<file path="config.mk">
export PLATFORM = asap7
export DESIGN_NAME = fpu_arbiter_flat
export DESIGN_NICKNAME = d
export VERILOG_FILES = /design/src/rtl/fpu_arbiter_if.sv /design/src/rtl/fpu_arbiter.sv /design/src/flat_wrapper.sv
export SDC_FILE = /design/constraint.sdc
export NUM_CORES = 1
export LEC_CHECK = 0
export ABC_AREA = 1
export BUFFER_PORTS_ARGS = -buffer_cell BUFx2_ASAP7_75t_R
export CAP_MARGIN = 20
export CORE_MARGIN = 1.2
export CORE_UTILIZATION = 46
export CORNER = TC
export DETAILED_ROUTE_END_ITERATION = 10
export GPL_ROUTABILITY_DRIVEN = 0
export PLACE_DENSITY_LB_ADDON = 0.15
export SYNTH_ARGS = -nofsm -noshare
export SYNTH_HDL_FRONTEND = slang
export SYNTH_SLANG_ARGS = --single-unit
</file>
<file path="constraint.sdc">
# times in ps, capacitances in fF
create_clock -name clock100KHz -period 200 [get_ports clock100KHz]
set_input_delay 0 -clock clock100KHz [delete_from_list [all_inputs] [get_ports clock100KHz]]
set_output_delay 0 -clock clock100KHz [all_outputs]
set_load 0.5 [all_outputs]
</file>
<file path="src/rtl/fpu_arbiter_if.sv">
// fpu_arbiter_if -- bundle of requester handshakes, operand buses and the FPU
// side connection for fpu_arbiter.
//
//   req0/req1            level requests, held until the matching done pulse
//   opA0/opB0/opA1/opB1  operands per requester, stable while req is high
//   ack0/ack1            one-cycle grant pulses
//   done0/done1          one-cycle completion pulses
//   result_out/status    captured FPU data and status, held between captures
//   busy                 arbiter is in any state other than IDLE
//   fpu_op_A/fpu_op_B    operands presented to the FPU
//   fpu_data_in/status   FPU outputs sampled by the arbiter
//
// slave  : the arbiter's view
// master : the view of whatever drives requests and models the FPU
interface fpu_arbiter_if;
    logic        req0;
    logic        req1;
    logic [31:0] opA0;
    logic [31:0] opB0;
    logic [31:0] opA1;
    logic [31:0] opB1;
    logic        ack0;
    logic        ack1;
    logic        done0;
    logic        done1;
    logic [31:0] result_out;
    logic [3:0]  result_status;
    logic        busy;
    logic [31:0] fpu_op_A;
    logic [31:0] fpu_op_B;
    logic [31:0] fpu_data_in;
    logic [3:0]  fpu_status_in;

    modport slave (
        input  req0, req1, opA0, opB0, opA1, opB1, fpu_data_in, fpu_status_in,
        output ack0, ack1, done0, done1, result_out, result_status, busy,
               fpu_op_A, fpu_op_B
    );

    modport master (
        output req0, req1, opA0, opB0, opA1, opB1, fpu_data_in, fpu_status_in,
        input  ack0, ack1, done0, done1, result_out, result_status, busy,
               fpu_op_A, fpu_op_B
    );
endinterface

</file>
<file path="src/rtl/fpu_arbiter.sv">
// fpu_arbiter -- shares one FPU between two requesters.
//
// A winner is picked round-robin in IDLE, its operands are latched and held on
// the FPU for WAIT_CYCLES cycles, then the FPU data/status are captured and the
// owner gets a done pulse. No arithmetic happens here; data passes through.
//
// Ports:
//   clock100KHz  sole clock, rising edge
//   reset        asynchronous, active-low
//   bus          fpu_arbiter_if.slave (requests, operands, grants, results, FPU)
//
// Parameter:
//   WAIT_CYCLES  8..255, cycles operands sit on the FPU before capture; must
//                cover two full FPU passes because status lags data by a pass.
module fpu_arbiter #(
    parameter int WAIT_CYCLES = 80
) (
    input  logic         clock100KHz,
    input  logic         reset,
    fpu_arbiter_if.slave bus
);

    typedef enum logic [2:0] {IDLE, LOAD, WAIT, CAPTURE, DONE} state_t;

    localparam logic [7:0] WAIT_LAST = 8'(WAIT_CYCLES - 1);

    state_t            state, state_nxt;
    logic [1:0]        req;
    logic [1:0][31:0]  op_a_in, op_b_in;
    logic              winner;
    logic              owner;
    logic              last_grant;
    logic [7:0]        wait_cnt;
    logic [31:0]       op_a_q, op_b_q;
    logic [31:0]       result_q;
    logic [3:0]        status_q;
    logic [1:0]        ack, done;
    logic              busy;

    assign req     = {bus.req1, bus.req0};
    assign op_a_in = {bus.opA1, bus.opA0};
    assign op_b_in = {bus.opB1, bus.opB0};

    // Single request wins outright; on a tie the side not granted last wins.
    always_comb begin
        winner = req[1];
        if (req == 2'b11) winner = ~last_grant;
    end

    // ---------------- state register ----------------
    always_ff @(posedge clock100KHz or negedge reset) begin
        if (!reset) state <= IDLE;
        else        state <= state_nxt;
    end

    // ---------------- next state ----------------
    always_comb begin
        state_nxt = state;
        case (state)
            IDLE:    if (|req) state_nxt = LOAD;
            LOAD:    state_nxt = WAIT;
            WAIT:    if (wait_cnt == WAIT_LAST) state_nxt = CAPTURE;
            CAPTURE: state_nxt = DONE;
            DONE:    state_nxt = IDLE;
            default: state_nxt = IDLE;
        endcase
    end

    // ---------------- outputs ----------------
    // ack is raised in the IDLE cycle that makes the grant, so the requester
    // sees it in the same cycle the arbiter commits to LOAD. It is gated by
    // reset because state sits in IDLE while reset is held and req may be high.
    always_comb begin
        ack  = '0;
        done = '0;
        busy = (state != IDLE);
        if (state == IDLE && reset && (|req)) ack[winner] = 1'b1;
        if (state == DONE)                   done[owner] = 1'b1;
    end

    // ---------------- datapath ----------------
    always_ff @(posedge clock100KHz or negedge reset) begin
        if (!reset) begin
            owner      <= 1'b0;
            last_grant <= 1'b1;
            wait_cnt   <= 8'd0;
            op_a_q     <= 32'd0;
            op_b_q     <= 32'd0;
            result_q   <= 32'd0;
            status_q   <= 4'd0;
        end else begin
            case (state)
                IDLE: begin
                    if (|req) owner <= winner;
                end
                LOAD: begin
                    // Only place the FPU operands change; held through
                    // WAIT and CAPTURE regardless of requester-side churn.
                    op_a_q   <= op_a_in[owner];
                    op_b_q   <= op_b_in[owner];
                    wait_cnt <= 8'd0;
                end
                WAIT: begin
                    wait_cnt <= wait_cnt + 8'd1;
                end
                CAPTURE: begin
                    result_q <= bus.fpu_data_in;
                    status_q <= bus.fpu_status_in;
                end
                DONE: begin
                    last_grant <= owner;
                end
                default: ;
            endcase
        end
    end

    assign bus.ack0          = ack[0];
    assign bus.ack1          = ack[1];
    assign bus.done0         = done[0];
    assign bus.done1         = done[1];
    assign bus.busy          = busy;
    assign bus.fpu_op_A      = op_a_q;
    assign bus.fpu_op_B      = op_b_q;
    assign bus.result_out    = result_q;
    assign bus.result_status = status_q;

endmodule

</file>
<file path="src/flat_wrapper.sv">
// flat-port wrapper written by rule: the top's interface ports become plain ports
module fpu_arbiter_flat 
#(
    parameter int WAIT_CYCLES = 80
)
  (clock100KHz, reset, bus_req0, bus_req1, bus_opA0, bus_opB0, bus_opA1, bus_opB1, bus_fpu_data_in, bus_fpu_status_in, bus_ack0, bus_ack1, bus_done0, bus_done1, bus_result_out, bus_result_status, bus_busy, bus_fpu_op_A, bus_fpu_op_B);
  fpu_arbiter_if bus_i ();
  input  logic clock100KHz;
  input  logic reset;
  input wire logic [$bits(bus_i.req0)-1:0] bus_req0;
  input wire logic [$bits(bus_i.req1)-1:0] bus_req1;
  input wire logic [$bits(bus_i.opA0)-1:0] bus_opA0;
  input wire logic [$bits(bus_i.opB0)-1:0] bus_opB0;
  input wire logic [$bits(bus_i.opA1)-1:0] bus_opA1;
  input wire logic [$bits(bus_i.opB1)-1:0] bus_opB1;
  input wire logic [$bits(bus_i.fpu_data_in)-1:0] bus_fpu_data_in;
  input wire logic [$bits(bus_i.fpu_status_in)-1:0] bus_fpu_status_in;
  output wire logic [$bits(bus_i.ack0)-1:0] bus_ack0;
  output wire logic [$bits(bus_i.ack1)-1:0] bus_ack1;
  output wire logic [$bits(bus_i.done0)-1:0] bus_done0;
  output wire logic [$bits(bus_i.done1)-1:0] bus_done1;
  output wire logic [$bits(bus_i.result_out)-1:0] bus_result_out;
  output wire logic [$bits(bus_i.result_status)-1:0] bus_result_status;
  output wire logic [$bits(bus_i.busy)-1:0] bus_busy;
  output wire logic [$bits(bus_i.fpu_op_A)-1:0] bus_fpu_op_A;
  output wire logic [$bits(bus_i.fpu_op_B)-1:0] bus_fpu_op_B;
  assign bus_i.req0 = bus_req0;
  assign bus_i.req1 = bus_req1;
  assign bus_i.opA0 = bus_opA0;
  assign bus_i.opB0 = bus_opB0;
  assign bus_i.opA1 = bus_opA1;
  assign bus_i.opB1 = bus_opB1;
  assign bus_i.fpu_data_in = bus_fpu_data_in;
  assign bus_i.fpu_status_in = bus_fpu_status_in;
  assign bus_ack0 = bus_i.ack0;
  assign bus_ack1 = bus_i.ack1;
  assign bus_done0 = bus_i.done0;
  assign bus_done1 = bus_i.done1;
  assign bus_result_out = bus_i.result_out;
  assign bus_result_status = bus_i.result_status;
  assign bus_busy = bus_i.busy;
  assign bus_fpu_op_A = bus_i.fpu_op_A;
  assign bus_fpu_op_B = bus_i.fpu_op_B;
  fpu_arbiter #(.WAIT_CYCLES(WAIT_CYCLES)) u_core (.clock100KHz(clock100KHz), .reset(reset), .bus(bus_i));
endmodule
</file>
# Word level (Yosys, flattened, before mapping)
# Cells that the tools add are included.
# totals
output_inout_bits	105
inputBits	168
regBits	113
latchBits	0
mem_count	0
romBits	0
ram_bits	0
word_cells	47
# classes
shifts	0
div_mod_pow	0
bitwise	1
n_mul	0
n_lt_le_gt_ge	4
mux	15
n_addsub	1
n_eq_ne	8
reduce_logical	10
# ops
operator	n
32-bit two-way mux	4
8-bit case mux with 2 select lines	1
3-bit case mux with 4 select lines	1
8-bit by 1-bit adder with 8-bit output (second input constant)	1
8-bit by 7-bit == test with 1-bit output (second input constant)	1
3-bit by 2-bit == test with 1-bit output (second input constant)	2
3-bit two-way mux	2
1-bit logical AND	4
1-bit by 2-bit < comparator with 1-bit output (second input constant)	2
2-bit two-way mux	2
2-bit by 1-bit inequality test with 1-bit output (second input constant)	2
2-bit AND reduction	2
3-bit by 1-bit == test with 1-bit output (second input constant)	1
3-bit == test (second input constant)	1
3-bit logical NOT	1
1-bit two-way mux	3
3-bit nonzero test	1
1-bit demux with 1-bit select	2
2-bit == test (second input constant)	1
1-bit >= comparator (second input constant)	2
2-bit nonzero test	1
2-bit OR reduction	1
1-bit NOT	1

# Longest topological paths before layout
# Gate-level depths: netlist of the first run.
# depth
word_depth	7
mapped_depth	7
depth_no_buf	6

# Least setup slack after synthesis of the first run
# OpenSTA, ideal clock, no wires.
# synth_path
kind	reg-to-reg
startpoint	reg u_core.state[1]
endpoint	reg u_core.op_a_q[17], in the netlist u_core.bus.fpu_op_A[17]
path_stages_with_launch	7
path_buffers	2
arrival_time_ps	214.4
path_slack_ps	-33.2
required_time_ps	181.2
synth_period_minus_slack_ps	233.2
path_cell_list	DFFASRHQNx1 > NAND2x2 > NOR2x2 > INVx3 > BUFx12f > BUFx3 > AO21x2
# synth_between
elab_chain_len	1
# synth_lines
element	line	rtl
from (decl)	fpu_arbiter.sv:27	state_t state, state_nxt;
from (signal assigned)	fpu_arbiter.sv:53	else state <= state_nxt;
3-bit by 1-bit == test with 1-bit output	fpu_arbiter.sv:92	case (state)
to (signal assigned)	fpu_arbiter.sv:99	op_a_q <= op_a_in[owner];
to (decl)	fpu_arbiter.sv:34	logic [31:0] op_a_q, op_b_q;
# No other way between the ends.
# A chain may end at the register's enable or synchronous reset.

# Final worst setup path of the first run
# layout_path
startpoint	reg u_core.state[0]
endpoint	reg u_core.op_b_q[1], in the netlist u_core.bus.fpu_op_B[1]
# layout_between
elab_chain_len	1
# layout_lines
element	line	rtl
3-bit by 1-bit == test with 1-bit output	fpu_arbiter.sv:92	
to (signal assigned)	fpu_arbiter.sv:100	op_b_q <= op_b_in[owner];
to (decl)	fpu_arbiter.sv:34	
# No other way between the ends.

==> summary.md, run 1 <==
| Metric | Value |
|---|---|
| CTS tree | `built` |
| Die height | `16.6 um` |
| Clk Tree Root Cell | `BUFx4` |
| Area of the multi-input gates | `41.7 um2` |
| Max Clk Rate | `3780 MHz` |
| Max VDD drop | `0.0107 V` |
| Total iterations of the first detailed-routing run | `4` |
| WP data arrival | `327 ps` |
| H-tree levels | `4` |
| Top-area cell type share of the netlist area | `46.4%` |
| Clock Skew | `5.21 ps` |
| Tmin final | `264 ps` |
| Die W | `16.6 um` |
| Largest net degree at the start of global routing | `41` |
| Type of the worst min-delay path | `in -> async` |
| Die area | `274 um2` |
| Status | `finished with violations` |
| Yosys reg bits | `113` |
| CP max-delay cell | `DFFASRHQNx1` |
| Slew @ Worst Pin | `121 ps` |
| Mean area per synthesized cell | `0.129 um2` |
| Max-slew violations | `0` |
| Core ar. | `194 um2` |
| First-pass GRT wire length | `4220 um` |
| 1st-iter DRT viols | `166` |
| Nets | `1756` |
| Hold Fails Final Rpt | `0` |
| Via/cell ratio | `5.92` |
| Synthesis warning total | `1` |
| DRC viols | `0` |
| CP Cell Sequence | `BUFx3 -> BUFx6f -> NOR2x2 -> INVx5 -> BUFx6f -> BUFx12f -> NOR2x2 -> AO21x2` |
| Worst Path Max Fanout | `6` |
| Register Area | `42.8 um2` |
| Sequential fraction of the synthesis area | `46.4%` |
| Post-synth top area cell | `DFFASRHQNx1` |
| Slack of the worst reg-to-reg path | `-64 ps` |
| # IOs | `273` |
| CP Capture Type | `flip-flop` |
| Mapped cell area | `92.3 um2` |
| Total gr overflow | `0` |
| Worst slew margin | `62.2%` |
| Total wire length | `3330 um` |
| Synth cell types | `31` |
| Port bufs | `272` |
| Antenna Nets Post-Route | `0` |
| Worst hold margin | `2.69 ps` |
| Delay of the slowest critical-path stage | `72 ps` |
| Failing checks | `setup timing` |
| Fillcell total | `653` |
| Total GRT Usage | `11.8%` |
| Area growth syn-to-layout | `82.6%` |
| Startpoint types | `flip-flop` |
| Drt wl/cell | `1.96 um` |
| Primary FF master, synth | `DFFASRHQNx1` |
| Tot Pwr | `0.00511 W` |
| Place WS | `-29.3 ps` |
| RSZ-0062 raised after global routing | `true` |
| Commonest non-fill, non-tap cell in the layout | `BUFx2` |
| Share of flip-flops with an asynchronous set or reset | `100%` |
| Worst skew pair latency | `83 ps` |
| CTS Sinks | `113` |
| Gate Count Post-Synth | `718` |
| CTS Buf Count | `17` |
| Final setup viols | `117` |
| Power Density | `30300 mW/mm2` |
| Tcrit/Tclk final | `132%` |
| P_leak | `136 nW` |
| Initial Util | `47.5%` |
| Most frequent cells in the layout | `BUFx2, INVx1, DFFASRHQNx1, TIEHIx1, NOR2x2` |
| Synth area leaders | `DFFASRHQNx1, NOR2x1, INVx1, NAND2x1, OA21x2` |
| Critical Path RT | `263 ps` |
| Worst-path clk slew | `15 ps` |
| Ant diodes | `0` |
| # rows | `51` |
| Max Cap Violations | `0` |
| Via count | `10075` |
| Max clock buf depth | `2` |
| Share of cells above drive strength 1 | `63.8%` |
| Worst Path Class, Setup | `reg -> reg` |
| Final setup margin | `-64.4 ps` |
| HPWL Detailed | `1740 um` |
| Number of global-route vias before repair | `8479` |
-- critical path: cells and delay by family (launching register included) --
family	cells	cell delay, ps
compound gates	1	17
buf+inv	5	111
flops	1	72
simple gates	2	36
-- kinds of logic after synthesis --
| logic type | after synthesis | share of synthesized area [%] |
|---|---|---|
| buf+inv | 218 | 14.1 |
| simple gates | 207 | 20.3 |
| compound gates | 177 | 18.8 |
| flops | 113 | 46.4 |
| xor+xnor | 2 | 0.348 |
| other cells | 1 | 0.0474 |
-- cell type report --
cell class                 count  share of cell area, %
clock buffer                  21                   2.33
multi-input combinational    386                   24.8
tie                          113                   2.93
sequential                   113                   25.4
inverter                     180                   4.77
timing repair inverter         3                  0.216
timing repair buffer         774                   37.2
clock inverter                11                  0.571
tap                          102                   1.76
-- report_power, final --
part           internal, W  switching, W  total (W)
logic              0.00166       0.00146    0.00312
clock network     0.000426      0.000309   0.000736
registers          0.00108      0.000181    0.00126
total              0.00316       0.00195    0.00511
-- synthesized netlist by cell type (4+ instances only) --
cell / n
INVx1: 176
DFFASRHQNx1: 113
NOR2x1: 113
NAND2x1: 75
OA21x2: 64
AO21x1: 63
AO21x2: 40
BUFx3: 13
BUFx2: 9
BUFx12f: 8
BUFx6f: 6
OAI21x1: 4
-- per-stage QoR --
stage / setup TNS, ps / utilization (%) / cells / cell area, um2
after floorplan: -3288 / - / 830 / 99.5
after global placement: -2428 / 63.3 / 1217 / 123
after detailed placement: -2672 / 63.3 / 1217 / 123
after CTS: -5687 / 78.0 / 1527 / 151
after global routing: -6590 / 86.8 / 1703 / 169
final: -6020 / 86.8 / 1703 / 169
-- repair_timing --
action,in CTS,in global routing
gates resized for setup,69,83
hold buffers,255,165
setup buffers,8,11
setup endpoints to repair,118,118
cloned,16,3
pin swaps,9,65
hold endpoints to repair,215,83
-- flip-flops by register name, summed over array words and instances, names as in the netlist --
| name | flops |
|---|---|
| u_core.owner | 1 |
| u_core.last_grant | 1 |
| u_core.bus.result_out | 32 |
| u_core.wait_cnt | 8 |
| u_core.bus.fpu_op_A | 32 |
| u_core.state | 3 |
| u_core.bus.result_status | 4 |
| u_core.bus.fpu_op_B | 32 |
-- final timing paths --
path / startpoint / to / cells after the start
worst max-delay path: u_core.state[0]$_DFFE_PN0P_ / u_core.bus.fpu_op_B[1]$_DFFE_PN0P_ / 8
worst min-delay path: reset / u_core.bus.fpu_op_A[28]$_DFFE_PN0P_ / 6
worst max register to register: u_core.state[0]$_DFFE_PN0P_ / u_core.bus.fpu_op_B[1]$_DFFE_PN0P_ / 8
worst min register to register: u_core.bus.fpu_op_A[6]$_DFFE_PN0P_ / u_core.bus.fpu_op_A[6]$_DFFE_PN0P_ / 2
max in group asynchronous: reset / u_core.last_grant$_DFFE_PN1P_ / 7
min in group clock100KHz: bus_opA0[23] / u_core.bus.fpu_op_A[23]$_DFFE_PN0P_ / 7
-- layer usage --
metal	vias to the layer above	track usage [%]	wire length (um)
M3	891	24.2	1780
M4	189	4.50	394
M2	5229	24.9	995
M5	0	3.94	166
M6	0	0	0
M7	-	0	0
M1	3766	-	-
Power figures use the tool's default switching activity.
==> inputs of run 2 (changes only) <==
CORE_UTILIZATION = 45   (was 46)
==> summary.md, run 2 (same netlist as run 1, synthesis figures left out) <==
| Metric | Value |
|---|---|
| # IOs | `273 (unchanged)` |
| Nets | `1743 (was 1756)` |
| # rows | `52 (was 51)` |
| WP data arrival | `328 ps (was 327 ps)` |
| Max clock buf depth | `2 (unchanged)` |
| Ant diodes | `0 (unchanged)` |
| RSZ-0062 raised after global routing | `true (unchanged)` |
| Port bufs | `272 (unchanged)` |
| Via count | `9894 (was 10075)` |
| Place WS | `-31.2 ps (was -29.3 ps)` |
| Worst skew pair latency | `83 ps (about the same)` |
| CTS Sinks | `113 (unchanged)` |
| Power Density | `30200 mW/mm2 (was 30300 mW/mm2)` |
| Total wire length | `3240 um (was 3330 um)` |
| Core ar. | `200 um2 (was 194 um2)` |
| M4 WL post-DR | `345 um (was 394 um)` |
| Routed length on M3 | `1700 um (was 1780 um)` |
| Worst Path Max Fanout | `8 (was 6)` |
| Fillcell total | `716 (was 653)` |
| Die height | `16.7 um (was 16.6 um)` |
| Die W | `16.7 um (was 16.6 um)` |
| CTS tree | `built (unchanged)` |
| Max Cap Violations | `0 (unchanged)` |
| Clk Tree Root Cell | `BUFx4 (unchanged)` |
| Share of cells above drive strength 1 | `64.1% (was 63.8%)` |
| First-pass GRT wire length | `4170 um (was 4220 um)` |
| Status | `finished with violations (unchanged)` |
| Final setup margin | `-65.6 ps (was -64.4 ps)` |
| Total GRT Usage | `11.6% (was 11.8%)` |
| Startpoint types | `flip-flop (unchanged)` |
| Worst slew margin | `65.7% (was 62.2%)` |
| Die area | `280 um2 (was 274 um2)` |
| Hold Fails Final Rpt | `0 (unchanged)` |
| Number of global-route vias before repair | `8354 (was 8479)` |
| Type of the worst min-delay path | `in -> reg (was in -> async)` |
| Tmin final | `266 ps (was 264 ps)` |
| Failing checks | `setup timing (unchanged)` |
| Most frequent cells in the layout | `BUFx2, INVx1, DFFASRHQNx1, TIEHIx1, NOR2x2 (unchanged)` |
| Wire length on M2 | `981 um (was 995 um)` |
| Total iterations of the first detailed-routing run | `4 (unchanged)` |
| Fin util | `83.7% (was 86.8%)` |
| Critical Path RT | `263 ps (about the same)` |
| Largest net degree at the start of global routing | `52 (was 41)` |
| HPWL Detailed | `1720 um (was 1740 um)` |
| Final setup viols | `117 (unchanged)` |
| Area growth syn-to-layout | `81.5% (was 82.6%)` |
| Antenna Nets Post-Route | `0 (unchanged)` |
| Commonest non-fill, non-tap cell in the layout | `BUFx2 (unchanged)` |
| CTS Buf Count | `17 (unchanged)` |
| DRC viols | `0 (unchanged)` |
| Via/cell ratio | `5.85 (was 5.92)` |
| CP Capture Type | `flip-flop (unchanged)` |
| Max-slew violations | `0 (unchanged)` |
| Worst-path clk slew | `14 ps (was 15 ps)` |
| Drt wl/cell | `1.91 um (was 1.96 um)` |
| Max Clk Rate | `3770 MHz (was 3780 MHz)` |
| Max VDD drop | `0.0111 V (was 0.0107 V)` |
| Clock Skew | `5.70 ps (was 5.21 ps)` |
| Worst Path Class, Setup | `reg -> reg (unchanged)` |
| Initial Util | `46.1% (was 47.5%)` |
| P_leak | `134 nW (was 136 nW)` |
| H-tree levels | `4 (unchanged)` |
| Sum Neg Setup Slack | `-6377 ps (was -6020 ps)` |
| Slew @ Worst Pin | `110 ps (was 121 ps)` |
| Tcrit/Tclk final | `133% (was 132%)` |
| Total gr overflow | `0 (unchanged)` |
| 1st-iter DRT viols | `123 (was 166)` |
-- run 2: changes by cell type in the layout (fill, tap and decap cells not counted), sizes merged --
| cell | change |
|---|---|
| INV | -1 |
| BUF | -13 |
-- run 2: worst paths after layout --
| check | from | endpoint | slack, ps | depth (start not counted) |
|---|---|---|---|---|
| min in group asynchronous | reset | u_core.bus.fpu_op_A[0]$_DFFE_PN0P_ | 9 | 6 |
| max in group asynchronous | reset | u_core.last_grant$_DFFE_PN1P_ | 127 | 6 |
| min | bus_opA1[5] | u_core.bus.fpu_op_A[5]$_DFFE_PN0P_ | 6 | 7 |
| min reg2reg | u_core.bus.fpu_op_A[10]$_DFFE_PN0P_ | u_core.bus.fpu_op_A[10]$_DFFE_PN0P_ | 70 | 2 |
| max | u_core.state[0]$_DFFE_PN0P_ | u_core.bus.fpu_op_A[6]$_DFFE_PN0P_ | -66 | 7 |
| max reg2reg | u_core.state[0]$_DFFE_PN0P_ | u_core.bus.fpu_op_A[6]$_DFFE_PN0P_ | -66 | 7 |
-- run 2: worst max-delay path, stage by stage (launching register included) --
cell and delay, ps:
DFFASRHQNx1 71, BUFx3 30, BUFx6f 18, NOR2x2 31
INVx5 27, BUFx12f 32, NOR2x2 11, AO21x1 17
-- run 2: power breakdown --
group / internal [W] / switching, W
clock network: 0.000449 / 0.000310
registers: 0.00108 / 0.000183
logic: 0.00159 / 0.00145
-- run 2: layout make-up --
type                    count  area [um2]  area share [%]
well taps                 104        3.03            1.81
clock buffers              21        4.13            2.46
repair buffers            761        60.9            36.3
inverters                 180        8.06            4.81
tie cells                 113        4.94            2.95
multi-input cells         386        42.4            25.3
flip-flops and latches    113        42.8            25.6
repair inverters            3       0.277           0.165
clock inverters            10       0.919           0.548
-- run 2: layer usage --
layer	track usage, %	part of all wire (%)
M7	0	0
M6	0	0
M5	4.63	6.4
M4	4.76	11
M3	23.8	53
M2	23.5	30
-- run 2: per-stage QoR --
step                cell area (um2)  total power (W)  hold slack (ps)  std cells
detailed placement              123          0.00361             24.0       1219
floorplan                      99.5          0.00302            -26.7        830
global route                    168          0.00521             3.04       1691
global placement                123          0.00358             23.7       1219
CTS                             155          0.00491            -29.6       1531
finish                          168          0.00506             5.69       1691
-- run 2: repair_timing --
item / CTS / global route
cloned: 13 / 1
setup buffers: 12 / 7
resized for setup: 120 / 7
endpoints found under the setup margin: 118 / 118
hold endpoints to repair: 215 / 79
hold buffers: 256 / 157
pin swaps: 74 / 7
==> inputs of run 3 (changes only) <==
ABC_AREA = not set   (was 1)
REMOVE_ABC_BUFFERS = 1   (was not set)
==> summary.md, run 3 <==
| Metric | Value |
|---|---|
| Status | `finished with violations (unchanged)` |
| Failing checks | `hold timing, setup timing (was setup timing)` |
| Power Density | `28300 mW/mm2 (was 30200 mW/mm2)` |
| H-tree levels | `4 (unchanged)` |
| Max Clk Rate | `3760 MHz (was 3770 MHz)` |
| Crit path from | `u_core.state[1]$_DFFE_PN0P_ (was u_core.state[0]$_DFFE_PN0P_)` |
| Max Cap Violations | `0 (unchanged)` |
| FF-to-FF End | `u_core.bus.result_out[0]$_DFFE_PN0P_ (was u_core.bus.fpu_op_A[6]$_DFFE_PN0P_)` |
| CTS Buf Count | `17 (unchanged)` |
| Largest net degree at the start of global routing | `76 (was 52)` |
| Tmin final | `266 ps (about the same)` |
| Port bufs | `272 (unchanged)` |
| Setup crit end | `bus_done1 (was u_core.bus.fpu_op_A[6]$_DFFE_PN0P_)` |
| Delay of the slowest critical-path stage | `64 ps (was 71 ps)` |
| Share of cells above drive strength 1 | `61.6% (was 64.1%)` |
| CP Capture Type | `output pin (was flip-flop)` |
| Type of the worst min-delay path | `in -> reg (unchanged)` |
| Total GRT Usage | `11.6% (about the same)` |
| Total gr overflow | `0 (unchanged)` |
| Clk network pwr share | `16.2% (was 15.0%)` |
| Die area | `262 um2 (was 280 um2)` |
| Nets | `1791 (was 1743)` |
| CP max-delay cell | `DFFASRHQNx1 (unchanged)` |
| Total iterations of the first detailed-routing run | `4 (unchanged)` |
| Worst slew margin | `60.8% (was 65.7%)` |
| R2R cell count | `6 (was 7)` |
| CP bufs+invs | `4 (unchanged)` |
| Antenna Nets Post-Route | `0 (unchanged)` |
| Primary FF master, synth | `DFFASRHQNx1 (unchanged)` |
| 1st-iter DRT viols | `166 (was 123)` |
| Worst skew pair latency | `82 ps (was 83 ps)` |
| Critical Path RT | `200 ps (was 263 ps)` |
| Sw frac | `35.9% (was 38.4%)` |
| Fin util | `90.2% (was 83.7%)` |
| Total wire length | `3530 um (was 3240 um)` |
| Crit path max-delay family | `buffers and inverters (unchanged)` |
| Top-area cell type share of the netlist area | `50.2% (was 46.4%)` |
| Most frequent cells in the layout | `BUFx2, INVx1, DFFASRHQNx1, TIEHIx1, OA211x2 (was BUFx2, INVx1, DFFASRHQNx1, TIEHIx1, NOR2x2)` |
| Tcrit/Tclk final | `133% (about the same)` |
| Synth cell types | `22 (was 31)` |
| Worst hold start | `bus_opB0[0] (was bus_opA1[5])` |
| Worst Path Class, Setup | `reg -> out (was reg -> reg)` |
| Seq pwr share | `29.6% (was 24.9%)` |
| Die W | `16.2 um (was 16.7 um)` |
| Clock Skew | `4.71 ps (was 5.70 ps)` |
| Clk Tree Root Cell | `BUFx4 (unchanged)` |
| Commonest non-fill, non-tap cell in the layout | `BUFx2 (unchanged)` |
| Count leader, synth | `INVx1 (unchanged)` |
| Max-slew violations | `0 (unchanged)` |
| Number of global-route vias before repair | `8167 (was 8354)` |
| Worst Path Max Fanout | `3 (was 8)` |
| Initial Util | `46.1% (about the same)` |
| WP data arrival | `266 ps (was 328 ps)` |
| CP most frequent cell | `BUFx3 (was NOR2x2)` |
| Worst-path clk slew | `13 ps (was 14 ps)` |
| Startpoint types | `flip-flop (unchanged)` |
| Mean area per synthesized cell | `0.133 um2 (was 0.129 um2)` |
| HPWL Detailed | `1540 um (was 1720 um)` |
| Mapped cell area | `85.4 um2 (was 92.3 um2)` |
| DRC viols | `0 (unchanged)` |
| Slew @ Worst Pin | `125 ps (was 110 ps)` |
| WP depth | `6 (was 7)` |
| First-pass GRT wire length | `3940 um (was 4170 um)` |
| Core ar. | `185 um2 (was 200 um2)` |
| Via/cell ratio | `6.02 (was 5.85)` |
| # IOs | `273 (unchanged)` |
| Internal Pwr Total | `0.00303 W (was 0.00311 W)` |
| Ant diodes | `0 (unchanged)` |
| Via count | `10447 (was 9894)` |
| Area growth syn-to-layout | `95.5% (was 81.5%)` |
| RSZ-0062 raised after global routing | `true (unchanged)` |
| Sequential fraction of the synthesis area | `50.2% (was 46.4%)` |
| Synth area leaders | `DFFASRHQNx1, OA211x2, INVx1, AOI21x1, NAND2x1 (was DFFASRHQNx1, NOR2x1, INVx1, NAND2x1, OA21x2)` |
| Final setup viols | `117 (unchanged)` |
| Fillcell total | `554 (was 716)` |
| # rows | `50 (was 52)` |
| Post-synth top cells | `INVx1, DFFASRHQNx1, NAND2x1 (was INVx1, DFFASRHQNx1, NOR2x1)` |
| Max VDD drop | `0.0107 V (was 0.0111 V)` |
| CTS tree | `built (unchanged)` |
| CTS Sinks | `113 (unchanged)` |
| Final setup margin | `-65.7 ps (was -65.6 ps)` |
| Placed Cells | `1130 (was 1219)` |
| Place WS | `-38.5 ps (was -31.2 ps)` |
| Worst hold margin | `-6.43 ps (was 5.69 ps)` |
| P_leak | `139 nW (was 134 nW)` |
| Combinational share of power | `54.2% (was 60.1%)` |
| Die height | `16.2 um (was 16.7 um)` |
| Post-synth top area cell | `DFFASRHQNx1 (unchanged)` |
| Fin cells | `1736 (was 1691)` |
| Yosys reg bits | `113 (unchanged)` |
| Sum Neg Setup Slack | `-4689 ps (was -6377 ps)` |
| Hold Fails Final Rpt | `7 (was 0)` |
| CP Cell Sequence | `INVx1 -> BUFx3 -> BUFx6f -> OR3x1 -> NOR2x1 -> BUFx3 (was BUFx3 -> BUFx6f -> NOR2x2 -> INVx5 -> BUFx12f -> NOR2x2 -> AO21x1)` |
| Reg-to-reg critical path startpoint | `u_core.state[1]$_DFFE_PN0P_ (was u_core.state[0]$_DFFE_PN0P_)` |
| Share of flip-flops with an asynchronous set or reset | `100% (unchanged)` |
| Synthesis warning total | `1 (unchanged)` |
| Net switching power | `0.00170 W (was 0.00194 W)` |
| Max clock buf depth | `2 (unchanged)` |
| Drt wl/cell | `2.04 um (was 1.91 um)` |
| Gate Count Post-Synth | `643 (was 718)` |
| Slack of the worst reg-to-reg path | `-55 ps (was -66 ps)` |
run 3: cell types whose count changed after synthesis, moves of 8 or more:
cell     delta
OA211x2    +67
AOI21x1    +63
BUFx12f     -8
OA21x2     -61
BUFx2      +16
AO21x2     -38
NOR2x1     -73
AO21x1     -21
run 3: power by group through the flow:
stage          clock network [W]  logic [W]  registers [W]
2_1_floorplan                  0   0.000904        0.00141
3_3_place_gp                   0    0.00186        0.00139
3_5_place_dp                   0    0.00188        0.00139
4_1_cts                 0.000764    0.00235        0.00138
5_1_grt                 0.000790    0.00266        0.00141
6_report                0.000764    0.00256        0.00140
run 3: kinds of logic (layout without fill, tap and decap cells):
kind of cell / count (synthesis) / count (layout) / synth area share, %
and+or+nand+nor: 129 / 130 / 13.4
AOI/OAI and AO/OA: 184 / 184 / 23.6
other: 1 / 113 / 0.0512
DFF: 113 / 113 / 50.2
buffers and inverters: 216 / 1096 / 12.8
run 3: how the worst min path moves through the flow:
stage | to | slack, ps | cells past startpoint
global placement | u_core.bus.result_status[3]$_DFFE_PN0P_ | 25 | 2
detailed placement | u_core.bus.result_out[17]$_DFFE_PN0P_ | 25 | 2
CTS | u_core.bus.fpu_op_A[23]$_DFFE_PN0P_ | -45 | 4
finish | u_core.bus.fpu_op_B[0]$_DFFE_PN0P_ | -6 | 6
floorplan | u_core.last_grant$_DFFE_PN1P_ | -27 | 0
global route | u_core.bus.fpu_op_B[17]$_DFFE_PN0P_ | -8 | 6
run 3: worst register-to-register path, stage by stage (launching register included):
cell	delay, ps
DFFASRHQNx1	66
INVx1	21
BUFx3	23
AND3x2	45
BUFx24	38
NOR2x1	29
AO21x1	26
run 3: layout make-up:
| type | instances | area [um2] | area share [%] |
|---|---|---|---|
| Multi-Input combinational cell | 314 | 32.2 | 19.3 |
| Tap cell | 100 | 2.92 | 1.75 |
| Clock buffer | 25 | 4.58 | 2.74 |
| Sequential cell | 113 | 42.8 | 25.7 |
| Tie cell | 113 | 4.94 | 2.96 |
| Clock inverter | 7 | 0.539 | 0.323 |
| Inverter | 176 | 7.77 | 4.65 |
| Timing Repair Buffer | 888 | 71.2 | 42.6 |
run 3: metal layers:
metal,routed length (um),global-route usage [%],part of all wire (%)
M4,524,6.51,15
M6,0,0,0
M5,184,4.18,5.2
M7,6,0,0.17
M3,1820,22.0,52
M2,993,24.9,28
run 3: repair_timing:
action | 4_1_cts | 5_1_grt
hold endpoints to repair | 215 | 102
setup buffers | 20 | 10
gates cloned | 18 | 1
hold buffers | 242 | 290
endpoints found under the setup margin | 116 | 118
pin swaps | 15 | 8
run 3: metrics by stage:
step           cell area [um2]  hold slack (ps)  total power [W]
6_report                   167            -6.43          0.00473
5_1_grt                    167            -8.39          0.00486
4_1_cts                    145            -45.4          0.00449
3_5_place_dp               115             24.9          0.00327
3_3_place_gp               115             24.7          0.00325
2_1_floorplan             87.1            -26.7          0.00231
